<file path="config.mk">
export PLATFORM = asap7
export DESIGN_NAME = key_debounce
export DESIGN_NICKNAME = d
export VERILOG_FILES = /design/src/rtl/key_debounce.sv
export SDC_FILE = /design/constraint.sdc
export NUM_CORES = 1
export LEC_CHECK = 0
export BUFFER_PORTS_ARGS = -buffer_cell BUFx2_ASAP7_75t_R
export CORE_AREA = 0.8 0.8 11.6 11.8
export CORNER = TC
export CTS_CLUSTER_DIAMETER = 50
export DETAILED_ROUTE_END_ITERATION = 8
export DIE_AREA = 0 0 12.4 12.6
export PLACE_DENSITY = 0.76
export SLEW_MARGIN = 10
export SYNTH_ARGS = -nofsm -noshare
export SYNTH_HDL_FRONTEND = slang
export SYNTH_SLANG_ARGS = --single-unit
</file>
<file path="constraint.sdc">
# times in ps, capacitances in fF
create_clock -name clk -period 555 [get_ports clk]
set_clock_uncertainty 15 [all_clocks]
set_input_delay 83.25 -clock clk [delete_from_list [all_inputs] [get_ports clk]]
set_output_delay 83.25 -clock clk [all_outputs]
set_load 5 [all_outputs]
</file>
<file path="src/rtl/key_debounce.sv">
// key_debounce: per-key pushbutton debouncer with press/release strobes.
// Each raw active-low key is double-flop synchronized, then qualified by an
// independent four-state FSM that only accepts a level after it has been
// stable for DEBOUNCE_CYCLES consecutive cycles.
// Optional sticky press capture flags are built only when the macro
// KEY_EDGE_CAPTURE_EN is defined; otherwise capture is tied low.

module key_debounce #(
    parameter int N_KEYS          = 3,
    parameter int DEBOUNCE_CYCLES = 1000000
) (
    input  logic              clk,
    input  logic              reset,
    input  logic [N_KEYS-1:0] keys_raw_n,
    output logic [N_KEYS-1:0] keys_db_n,
    output logic [N_KEYS-1:0] press_pulse,
    output logic [N_KEYS-1:0] release_pulse,
    output logic [N_KEYS-1:0] capture,
    input  logic [N_KEYS-1:0] capture_clr
);

    localparam int              CNT_W    = $clog2(DEBOUNCE_CYCLES + 1);
    localparam logic [CNT_W-1:0] CNT_LAST = CNT_W'(DEBOUNCE_CYCLES - 1);

    typedef enum logic [1:0] {
        RELEASED     = 2'd0,
        PRESS_WAIT   = 2'd1,
        PRESSED      = 2'd2,
        RELEASE_WAIT = 2'd3
    } state_t;

    logic [N_KEYS-1:0] s1_q;
    logic [N_KEYS-1:0] s2_q;

    // Two-flop synchronizer; idles high so a reset looks like "not pressed".
    always_ff @(posedge clk or posedge reset) begin
        if (reset) begin
            s1_q <= '1;
            s2_q <= '1;
        end else begin
            s1_q <= keys_raw_n;
            s2_q <= s1_q;
        end
    end

    for (genvar g = 0; g < N_KEYS; g++) begin : g_key
        state_t           state_q;
        logic [CNT_W-1:0] cnt_q;
        logic             db_q;
        logic             press_q;
        logic             release_q;

        // Debounce FSM with registered level and one-cycle strobes.
        // The counter only advances inside a WAIT state and stops at
        // CNT_LAST, where the level is accepted, so it never wraps.
        always_ff @(posedge clk or posedge reset) begin
            if (reset) begin
                state_q   <= RELEASED;
                cnt_q     <= '0;
                db_q      <= 1'b1;
                press_q   <= 1'b0;
                release_q <= 1'b0;
            end else begin
                press_q   <= 1'b0;
                release_q <= 1'b0;
                case (state_q)
                    RELEASED: begin
                        if (!s2_q[g]) begin
                            state_q <= PRESS_WAIT;
                            cnt_q   <= '0;
                        end
                    end
                    PRESS_WAIT: begin
                        if (s2_q[g]) begin
                            state_q <= RELEASED;
                        end else if (cnt_q == CNT_LAST) begin
                            state_q <= PRESSED;
                            db_q    <= 1'b0;
                            press_q <= 1'b1;
                        end else begin
                            cnt_q <= cnt_q + CNT_W'(1);
                        end
                    end
                    PRESSED: begin
                        if (s2_q[g]) begin
                            state_q <= RELEASE_WAIT;
                            cnt_q   <= '0;
                        end
                    end
                    RELEASE_WAIT: begin
                        if (!s2_q[g]) begin
                            state_q <= PRESSED;
                        end else if (cnt_q == CNT_LAST) begin
                            state_q   <= RELEASED;
                            db_q      <= 1'b1;
                            release_q <= 1'b1;
                        end else begin
                            cnt_q <= cnt_q + CNT_W'(1);
                        end
                    end
                    default: begin
                        state_q <= RELEASED;
                        cnt_q   <= '0;
                        db_q    <= 1'b1;
                    end
                endcase
            end
        end

        assign keys_db_n[g]     = db_q;
        assign press_pulse[g]   = press_q;
        assign release_pulse[g] = release_q;
    end

`ifdef KEY_EDGE_CAPTURE_EN
    logic [N_KEYS-1:0] capture_q;

    // Sticky press flags; a press strobe wins over a same-cycle clear.
    always_ff @(posedge clk or posedge reset) begin
        if (reset) begin
            capture_q <= '0;
        end else begin
            capture_q <= press_pulse | (capture_q & ~capture_clr);
        end
    end

    assign capture = capture_q;
`else
    logic unused_capture_clr;

    assign capture            = '0;
    assign unused_capture_clr = ^capture_clr;
`endif

endmodule

</file>
<file path="asap7_excerpts/config.mk">
# Some lines of asap7/config.mk
# The design's config.mk overrides what is set with ?=.
export DONT_USE_CELLS          = *x1p*_ASAP7* *xp*_ASAP7*
export DONT_USE_CELLS          += SDF* ICG*
export IO_PLACER_H             ?= M4
export IO_PLACER_V             ?= M5
export PLACE_DENSITY ?= 0.60
export MIN_ROUTING_LAYER       ?= M2
export MIN_CLK_ROUTING_LAYER   ?= M4
export MAX_ROUTING_LAYER       ?= M7
</file>
<file path="asap7_excerpts/tech.lef">
# Some lines of asap7/lef/asap7_tech_1x_201209.lef
LAYER M2
  TYPE ROUTING ;
  DIRECTION HORIZONTAL ;
  WIDTH 0.018 ;
  PITCH 0.045 0.036 ;
END M2
LAYER M3
  TYPE ROUTING ;
  DIRECTION VERTICAL ;
  PITCH 0.036 ;
  WIDTH 0.018 ;
END M3
LAYER M4
  TYPE ROUTING ;
  DIRECTION HORIZONTAL ;
  PITCH 0.048 ;
  WIDTH 0.024 ;
END M4
LAYER M5
  TYPE ROUTING ;
  DIRECTION VERTICAL ;
  PITCH 0.048 ;
  WIDTH 0.024 ;
END M5
LAYER M6
  TYPE ROUTING ;
  DIRECTION HORIZONTAL ;
  PITCH 0.064 ;
  WIDTH 0.032 ;
END M6
LAYER M7
  TYPE ROUTING ;
  DIRECTION VERTICAL ;
  PITCH 0.064 ;
  WIDTH 0.032 ;
  TYPE ROUTING ;
  DIRECTION VERTICAL ;
END M7
# Some lines of asap7/lef/asap7sc7p5t_28_R_1x_220121a.lef
SITE asap7sc7p5t
  CLASS CORE ;
  SIZE 0.054 BY 0.270 ;
END asap7sc7p5t
</file>
<file path="asap7_excerpts/setRC.tcl">
# Some lines of asap7/setRC.tcl
# Resistance in kohm and capacitance in fF, per um of wire. Final timing uses extracted values instead.
set_layer_rc -layer M2 -resistance 4.62311E-02 -capacitance 1.84542E-01
set_layer_rc -layer M3 -resistance 3.63251E-02 -capacitance 1.53955E-01
set_layer_rc -layer M4 -resistance 2.03083E-02 -capacitance 1.89434E-01
set_layer_rc -layer M5 -resistance 1.93005E-02 -capacitance 1.71593E-01
set_layer_rc -layer M6 -resistance 1.18619E-02 -capacitance 1.76146E-01
set_layer_rc -layer M7 -resistance 1.25311E-02 -capacitance 1.47030E-01
set_wire_rc -signal -resistance 3.23151E-02 -capacitance 1.73323E-01
set_wire_rc -clock -resistance 5.13971E-02 -capacitance 1.44549E-01
</file>
<file path="asap7_excerpts/cells.lib">
/* An excerpt, not the whole library; the values are those that the flow read. Cells: for some kinds
   of gate, the type with the most instances after synthesis. It also covers part of the worst setup
   path after layout. Delay tables are given for some arcs of that path. Of an arc's conditions,
   only those that set its delay on the path are kept. Further tables are examples, with their first
   few index points only. Units and nominal conditions, the same in each file, are given once.
   Everything else is left out. */
/* asap7/lib/NLDM/asap7sc7p5t_INVBUF_RVT_TT_nldm_220122.lib.gz */
library (asap7sc7p5t_INVBUF_RVT_TT_nldm_211120) {
  delay_model : table_lookup;
  capacitive_load_unit (1,ff);
  leakage_power_unit : "1pW";
  time_unit : "1ps";
  voltage_unit : "1V";
  nom_temperature : 25;
  nom_voltage : 0.7;
  operating_conditions (PVT_0P7V_25C) {
    process : 1;
    temperature : 25;
    voltage : 0.7;
  }
  power_lut_template (power_template_7x7_x1) {
    variable_1 : input_transition_time;
    variable_2 : total_output_net_capacitance;
  }
  cell (BUFx2_ASAP7_75t_R) {
    area : 0.0729;
    leakage_power () {
      value : 136.426;
    }
    pin (Y) {
      direction : output;
      function : "A";
    }
    pin (A) {
      direction : input;
      capacitance : 0.534279;
    }
  }
  cell (INVx1_ASAP7_75t_R) {
    area : 0.04374;
    leakage_power () {
      value : 51.1588;
    }
    pin (Y) {
      direction : output;
      function : "!A";
      internal_power () {
        related_pin : "A";
        rise_power (power_template_7x7_x1) {
          index_1 ("5, 10");
          index_2 ("0.72, 1.44");
          values ( \
            "0.121576, 0.124757", \
            "0.116237, 0.119238" \
          );
        }
      }
    }
    pin (A) {
      direction : input;
      capacitance : 0.619928;
    }
  }
}
/* asap7/lib/NLDM/asap7sc7p5t_OA_RVT_TT_nldm_211120.lib.gz */
library (asap7sc7p5t_OA_RVT_TT_nldm_211120) {
  lu_table_template (delay_template_7x7_x1) {
    variable_1 : input_net_transition;
    variable_2 : total_output_net_capacitance;
  }
  cell (OAI22x1_ASAP7_75t_R) {
    area : 0.1458;
    pin (Y) {
      direction : output;
      function : "(!A1 * !A2) + (!B1 * !B2)";
      timing () {
        related_pin : "A2";
        timing_sense : negative_unate;
        timing_type : combinational;
        when : "(!A1 * B1 * !B2)";
        cell_rise (delay_template_7x7_x1) {
          index_1 ("5, 10, 20, 40, 80, 160, 320");
          index_2 ("0.72, 1.44, 2.88, 5.76, 11.52, 23.04, 46.08");
          values ( \
            "10.2263, 13.2355, 19.0674, 30.4729, 52.9156, 97.4285, 186.353", \
            "11.6709, 14.6971, 20.5406, 32.1454, 54.4691, 98.9706, 187.913", \
            "14.684, 17.8365, 23.6511, 35.2029, 57.7229, 102.177, 191.094", \
            "18.8401, 23.1228, 30.1927, 41.9827, 64.3393, 108.841, 198.088", \
            "24.7827, 30.311, 39.7109, 54.4313, 77.873, 122.408, 210.752", \
            "32.9309, 40.2357, 52.7189, 72.231, 102.752, 149.717, 238.187", \
            "44.7438, 54.3122, 70.1344, 96.0408, 136.29, 198.766, 294.329" \
          );
        }
      }
    }
    pin (A1) {
      direction : input;
      capacitance : 1.07027;
    }
    pin (A2) {
      direction : input;
      capacitance : 1.2082;
    }
    pin (B1) {
      direction : input;
      capacitance : 0.978748;
    }
    pin (B2) {
      direction : input;
      capacitance : 1.12179;
    }
  }
}
/* asap7/lib/NLDM/asap7sc7p5t_SEQ_RVT_TT_nldm_220123.lib */
library (asap7sc7p5t_SEQ_RVT_TT_nldm_220123) {
  lu_table_template (delay_template_7x7) {
    variable_1 : input_net_transition;
    variable_2 : total_output_net_capacitance;
  }
  power_lut_template (passive_power_template_7x1) {
    variable_1 : input_transition_time;
  }
  cell (DFFASRHQNx1_ASAP7_75t_R) {
    area : 0.37908;
    leakage_power () {
      value : 288.555;
    }
    pin (QN) {
      direction : output;
      function : "IQN";
      timing () {
        related_pin : "CLK";
        timing_sense : non_unate;
        timing_type : rising_edge;
        cell_fall (delay_template_7x7) {
          index_1 ("5, 10, 20, 40, 80, 160, 320");
          index_2 ("0.72, 1.44, 2.88, 5.76, 11.52, 23.04, 46.08");
          values ( \
            "52.3163, 58.133, 67.2161, 80.6453, 102.26, 141.037, 216.121", \
            "54.0278, 59.8579, 68.9454, 82.3745, 103.994, 142.767, 217.848", \
            "57.3852, 63.2169, 72.3062, 85.7377, 107.359, 146.133, 221.215", \
            "63.0432, 68.8819, 77.9739, 91.4094, 113.046, 151.79, 226.828", \
            "71.2421, 77.1001, 86.1947, 99.6339, 121.274, 160.028, 235.072", \
            "82.509, 88.3227, 97.4044, 110.844, 132.466, 171.227, 246.26", \
            "97.6352, 103.419, 112.47, 125.896, 147.549, 186.348, 261.403" \
          );
        }
      }
    }
    pin (CLK) {
      direction : input;
      capacitance : 0.462899;
      internal_power () {
        when : "(!D * !RESETN * !SETN * !QN)";
        rise_power (passive_power_template_7x1) {
          index_1 ("5, 10");
          values ( \
            "0.267014, 0.264108" \
          );
        }
      }
    }
    pin (D) {
      direction : input;
      capacitance : 0.561679;
    }
    pin (RESETN) {
      direction : input;
      capacitance : 0.73979;
    }
    pin (SETN) {
      direction : input;
      capacitance : 1.07945;
    }
    ff (IQN,IQNN) {
      clear : "!SETN";
      clocked_on : "CLK";
      next_state : "!D";
      preset : "!RESETN";
    }
  }
}
/* asap7/lib/NLDM/asap7sc7p5t_SIMPLE_RVT_TT_nldm_211120.lib.gz */
library (asap7sc7p5t_SIMPLE_RVT_TT_nldm_211120) {
  lu_table_template (delay_template_7x7_x1) {
    variable_1 : input_net_transition;
    variable_2 : total_output_net_capacitance;
  }
  cell (NAND2x1_ASAP7_75t_R) {
    area : 0.08748;
    leakage_power () {
      value : 91.2355;
    }
    pin (Y) {
      direction : output;
      function : "(!A) + (!B)";
    }
    pin (A) {
      direction : input;
      capacitance : 0.990183;
    }
    pin (B) {
      direction : input;
      capacitance : 0.990331;
    }
  }
  cell (OR4x1_ASAP7_75t_R) {
    area : 0.10206;
    leakage_power () {
      value : 88.8269;
    }
    pin (Y) {
      direction : output;
      function : "(A) + (B) + (C) + (D)";
      timing () {
        related_pin : "C";
        timing_sense : positive_unate;
        timing_type : combinational;
        cell_fall (delay_template_7x7_x1) {
          index_1 ("5, 10, 20, 40, 80, 160, 320");
          index_2 ("0.72, 1.44, 2.88, 5.76, 11.52, 23.04, 46.08");
          values ( \
            "35.9731, 40.037, 46.6531, 57.6871, 77.3839, 115.103, 189.812", \
            "37.0221, 41.0928, 47.6996, 58.7343, 78.4318, 116.153, 190.878", \
            "39.0437, 43.1296, 49.7185, 60.7637, 80.4681, 118.192, 192.902", \
            "42.902, 46.9748, 53.553, 64.5761, 84.3151, 121.999, 196.723", \
            "48.9047, 53.1594, 59.9944, 71.2785, 91.1183, 128.847, 203.599", \
            "57.799, 62.252, 69.3914, 80.9664, 101.113, 139.253, 214.079", \
            "72.4638, 77.395, 85.0351, 97.0847, 117.632, 155.857, 231.049" \
          );
        }
      }
    }
    pin (A) {
      direction : input;
      capacitance : 0.596175;
    }
    pin (B) {
      direction : input;
      capacitance : 0.551855;
    }
    pin (C) {
      direction : input;
      capacitance : 0.547777;
    }
    pin (D) {
      direction : input;
      capacitance : 0.567232;
    }
  }
}
</file>
## Use of the excerpt's cells after synthesis

Instances and area:

| library cell | count | total area (um^2) |
|---|---|---|
| DFFASRHQNx1 | 81 | 30.705 |
| INVx1 | 66 | 2.887 |
| NAND2x1 | 29 | 2.537 |
| OR4x1 | 28 | 2.858 |
| BUFx2 | 26 | 1.895 |
| OAI22x1 | 17 | 2.479 |
| types not in the excerpt (28) | 238 | 25.355 |
| all cells | 485 | 68.716 |

## Slew, load and delay along the final worst setup path

With extracted wires. A load is pins plus wire; the timer also models wire resistance, so a delay can differ from the table's value at that load.

- Path kind: flip-flop to flip-flop
- Launch clock arrival: 63.9 ps

Arc by arc:

| library cell | timing arc | transitions | input wire delay (ps) | input slew (ps) | fanout | output load (fF) | cell delay (ps) |
|---|---|---|---|---|---|---|---|
| DFFASRHQNx1 | CLK->QN | rise->fall | 0.0 | 23.6 | 5 | 3.80 | 77.4 |
| OR4x1 | C->Y | fall->fall | 0.3 | 45.6 | 7 | 6.70 | 68.0 |
| OR3x1 | C->Y | fall->fall | 1.4 | 56.8 | 2 | 1.51 | 41.0 |
| OR5x1 | D->Y | fall->fall | 0.2 | 18.5 | 22 | 16.63 | 107.1 |
| OA211x2 | B->Y | fall->fall | 2.4 | 130.3 | 2 | 2.58 | 78.4 |
| OAI22x1 | A2->Y | fall->rise | 0.2 | 22.7 | 1 | 0.81 | 15.7 |

- Arrival time: 456.2 ps
- Data required time: 584.4 ps
- Path slack: 128.2 ps

==> impl_results.md <==
- Area share of the largest cell type after synthesis: 44.7%
- Number of H-tree branching levels: 3
- RD Place Congestion: 0.530
- IR Drop Worst-Case VDD: 0.00269 V
- Clk sink count: 81
- Largest cells by area after synthesis: DFFASRHQNx1_ASAP7_75t_R, INVx1_ASAP7_75t_R, OR4x1_ASAP7_75t_R, NAND2x1_ASAP7_75t_R, OAI22x1_ASAP7_75t_R
- PD cells: 3330 mW/mm^2
- Flop and latch count out of synthesis: 81
- Fraction of final layout cells sized beyond drive strength 1: 17.9%
- Number of distinct library cell variants in the gate-level netlist after synthesis: 34
- Final antenna diode count: 0
- Post-synth design cell area: 68.7 sq um
- Worst min-delay path class: in2reg
- Final routed DRC violation total: 0
- Fin crit share: 76.9%
- Type of the setup path with the least slack: reg2reg
- Starting utilization of the core area: 59.2%
- Period minus WS final: 427 ps
- Critical-path top delay cell: OR5x1_ASAP7_75t_R
- Complex-gate fraction of the synthesized area: 20.7%
- Area growth syn-to-layout: 9.59%
- Buffer cell driving the clock tree root: BUFx4_ASAP7_75t_R
- Data required time at the worst endpoint: 584 ps
- Number of port buffers: 13
- Max-slew headroom: 50.2%
- Routed length per instance: 1.82 um
- Crit. End Element: flip-flop
- Mean Syn Cell Area: 0.142 sq um
- Full die area: 156 sq um
- Share of flip-flops with an asynchronous set or reset: 100%
- Startpoint type of the worst setup path: flip-flop
- M2 routed wirelength after detailed routing: 443 um
- Final TNS setup: 0 ps
- Unrepaired setup endpoints after global routing: false
- Adder-Cell Fraction of Synth Area: 0%
- Cell type contributing the most total cell area after synthesis: DFFASRHQNx1_ASAP7_75t_R
- Count of final max-slew check failures: 0
- Core Util, Final: 64.9%
- Nets: 572
- Critical hold path startpoint: keys_raw_n[1]
- Startpoint of the lowest-slack register-to-register path: g_key[1].cnt_q[0]
- Global-route usage over all layers: 9.52%
- Number of violations reported at the end of detailed-routing iteration 0: 105
- Count of antenna-violating nets left after detailed routing: 0
- Number of warnings issued by yosys: 1
- Fraction of synthesized cell area in xor and xnor cells: 1.17%
- Buffer depth of the longest clock path: 2
- Core box area: 116 sq um
- Highest net fanout along the worst path: 22
- Pleak: 48.6 nW
- Routed length on M4: 102 um
- Transition time of the tightest slew-check pin: 160 ps
- CP Data Arrival Time: 456 ps
- Gate count after technology mapping: 485
- Total iterations of the first detailed-routing run: 4
- Clock-pin transition on the worst setup and hold timing paths: 25 ps
- Site row count: 40
- IO Pins: 20
- Wire length of the first global-routing pass: 1980 um
- Highest metal layer with signal wires: M5
- Length of routed M3 wiring: 604 um
- Outcome: completed
- Max cap viols: 0
- Drt via density: 7.52
- Share of synthesized cell area in and, or, nand and nor gates: 25.2%
- Number of global-route vias before repair: 4388
- Hold Violations, Final: 0
- Detailed-placement wirelength estimate: 826 um
- Number of buffers added for setup after CTS: 0
- Die Width: 12.4 um
- Startpoint of the most critical setup path: g_key[1].cnt_q[0]
- Dominant combinational cell family by area after synthesis: simple AND/OR/NAND/NOR gates
- Number of buffers inserted during clock tree synthesis: 9
- Max Clk Rate: 2.34 GHz
- Insertion delay to the later sink of the worst-skew pair: 65 ps
- Detailed-route via count: 4878
- Pin count of the biggest net entering global routing: 49
- Critical Path, Cell by Cell: OR4x1 -> OR3x1 -> OR5x1 -> OA211x2 -> OAI22x1
- TritonCTS clock tree: done
- Chip height: 12.6 um
- Leftover overflow at the end of global routing: 0
- Flip-flop cell with the highest count after synthesis: DFFASRHQNx1_ASAP7_75t_R
- Sequential element share of the synthesized area: 44.7%
- Routed wire length: 1180 um
- Crit-path max cell delay: 107 ps
- Setup violations, final: 0
==> cell usage in the layout, fill, tap and decap left out <==
cell type,count
AND5x1_ASAP7_75t_R,9
OAI21x1_ASAP7_75t_R,18
BUFx6f_ASAP7_75t_R,1
XOR2x2_ASAP7_75t_R,3
NAND2x1_ASAP7_75t_R,29
INVx2_ASAP7_75t_R,2
OA21x2_ASAP7_75t_R,16
INVx1_ASAP7_75t_R,65
OA211x2_ASAP7_75t_R,18
BUFx2_ASAP7_75t_R,18
NOR2x1_ASAP7_75t_R,20
NAND2x2_ASAP7_75t_R,1
INVx3_ASAP7_75t_R,1
OAI22x1_ASAP7_75t_R,17
AND2x2_ASAP7_75t_R,11
OR4x1_ASAP7_75t_R,28
AO21x1_ASAP7_75t_R,17
NOR3x1_ASAP7_75t_R,7
OA22x2_ASAP7_75t_R,1
AND3x1_ASAP7_75t_R,15
TIELOx1_ASAP7_75t_R,3
AND4x1_ASAP7_75t_R,10
AOI21x1_ASAP7_75t_R,18
AO31x2_ASAP7_75t_R,2
OR2x2_ASAP7_75t_R,10
AOI211x1_ASAP7_75t_R,5
INVx4_ASAP7_75t_R,1
OR5x1_ASAP7_75t_R,12
BUFx10_ASAP7_75t_R,2
AO221x1_ASAP7_75t_R,1
AO32x1_ASAP7_75t_R,6
DFFASRHQNx1_ASAP7_75t_R,81
OR3x1_ASAP7_75t_R,24
BUFx4_ASAP7_75t_R,9
NAND3x1_ASAP7_75t_R,1
XNOR2x2_ASAP7_75t_R,2
INVx5_ASAP7_75t_R,1
TIEHIx1_ASAP7_75t_R,81
BUFx3_ASAP7_75t_R,3
==> per-stage QoR <==
step	hold slack (ps)	area [sq um]	std cells	setup WS [ps]	total power, W
floorplan	31.6	72.3	567	133	0.000140
global placement	33.3	73.4	630	141	0.000143
detailed placement	33.7	73.4	630	138	0.000144
CTS	0.116	75.2	648	136	0.000252
global route	14.3	75.3	649	122	0.000260
finish	18.7	75.3	649	128	0.000251
==> registers in the layout, summed over array words and instances, names as in the netlist <==
signal / flops
g_key.db_q: 3
g_key.cnt_q: 60
g_key.state_q: 6
g_key.release_q: 3
g_key.press_q: 3
s1_q: 3
s2_q: 3
==> cell families after synthesis <==
kind of cell | count (synthesis)
and+or+nand+nor | 177
xor gates and xnor gates | 5
AOI/OAI and AO/OA | 119
DFF | 81
buffers and inverters | 101
other | 2
==> critical path, delay by kind of cell (launching register included) <==
| family | cells | cell delay (ps) |
|---|---|---|
| AOI/OAI and AO/OA | 2 | 94 |
| DFF | 1 | 77 |
| and+or+nand+nor | 3 | 216 |
==> report_power, final <==
part | internal [W] | total [W] | switching, W | leakage, nW
Clock | 0.0000504 | 0.000110 | 0.0000597 | 2.13
Combinational | 0.00000968 | 0.0000316 | 0.0000219 | 34.6
Sequential | 0.000104 | 0.000109 | 0.00000486 | 11.8
==> worst paths after layout <==
check / end / slack (ps) / cells after the start
worst min-delay path: s1_q[1] / 19 / 2
worst min register to register: s2_q[2] / 31 / 1
max in group asynchronous: g_key[0].db_q / 347 / 3
worst max register to register: g_key[1].cnt_q[11] / 128 / 5
worst max-delay path: g_key[1].cnt_q[11] / 128 / 5
min in group asynchronous: g_key[1].press_q / 36 / 2
==> synth_stat cells, drive strengths merged, types with 7 or more instances <==
master     instances
AND2              11
AND3              15
AND4              10
AND5               9
AO21              17
AOI21             18
BUF               34
DFFASRHQN         81
INV               67
NAND2             30
NOR2              20
NOR3               7
OA21              16
OA211             18
OAI21             18
OAI22             17
OR2               10
OR3               24
OR4               28
OR5               12
==> repair_timing <==
item                                    CTS  global route
endpoints found under the setup margin    0             0
endpoints found under the hold margin     2             1
gates resized for setup                   0             0
hold buffers                              2             1
==> cell type report <==
type	instances	area, sq um
tap	80	2.33
fill	602	40.8
clock inverter	3	0.262
inverter	67	2.96
clock buffer	13	1.47
tie	84	3.67
multi-input combinational	301	32.3
timing repair buffer	20	1.57
sequential	81	30.7
==> layer usage <==
| metal | vias up | global-route usage, % |
|---|---|---|
| M3 | 294 | 19.4 |
| M1 | 1791 | - |
| M6 | 0 | 0 |
| M2 | 2762 | 22.6 |
| M7 | - | 0 |
| M4 | 31 | 2.02 |
| M5 | 0 | 2.89 |
No activity file was read; power rests on OpenSTA's default activity.
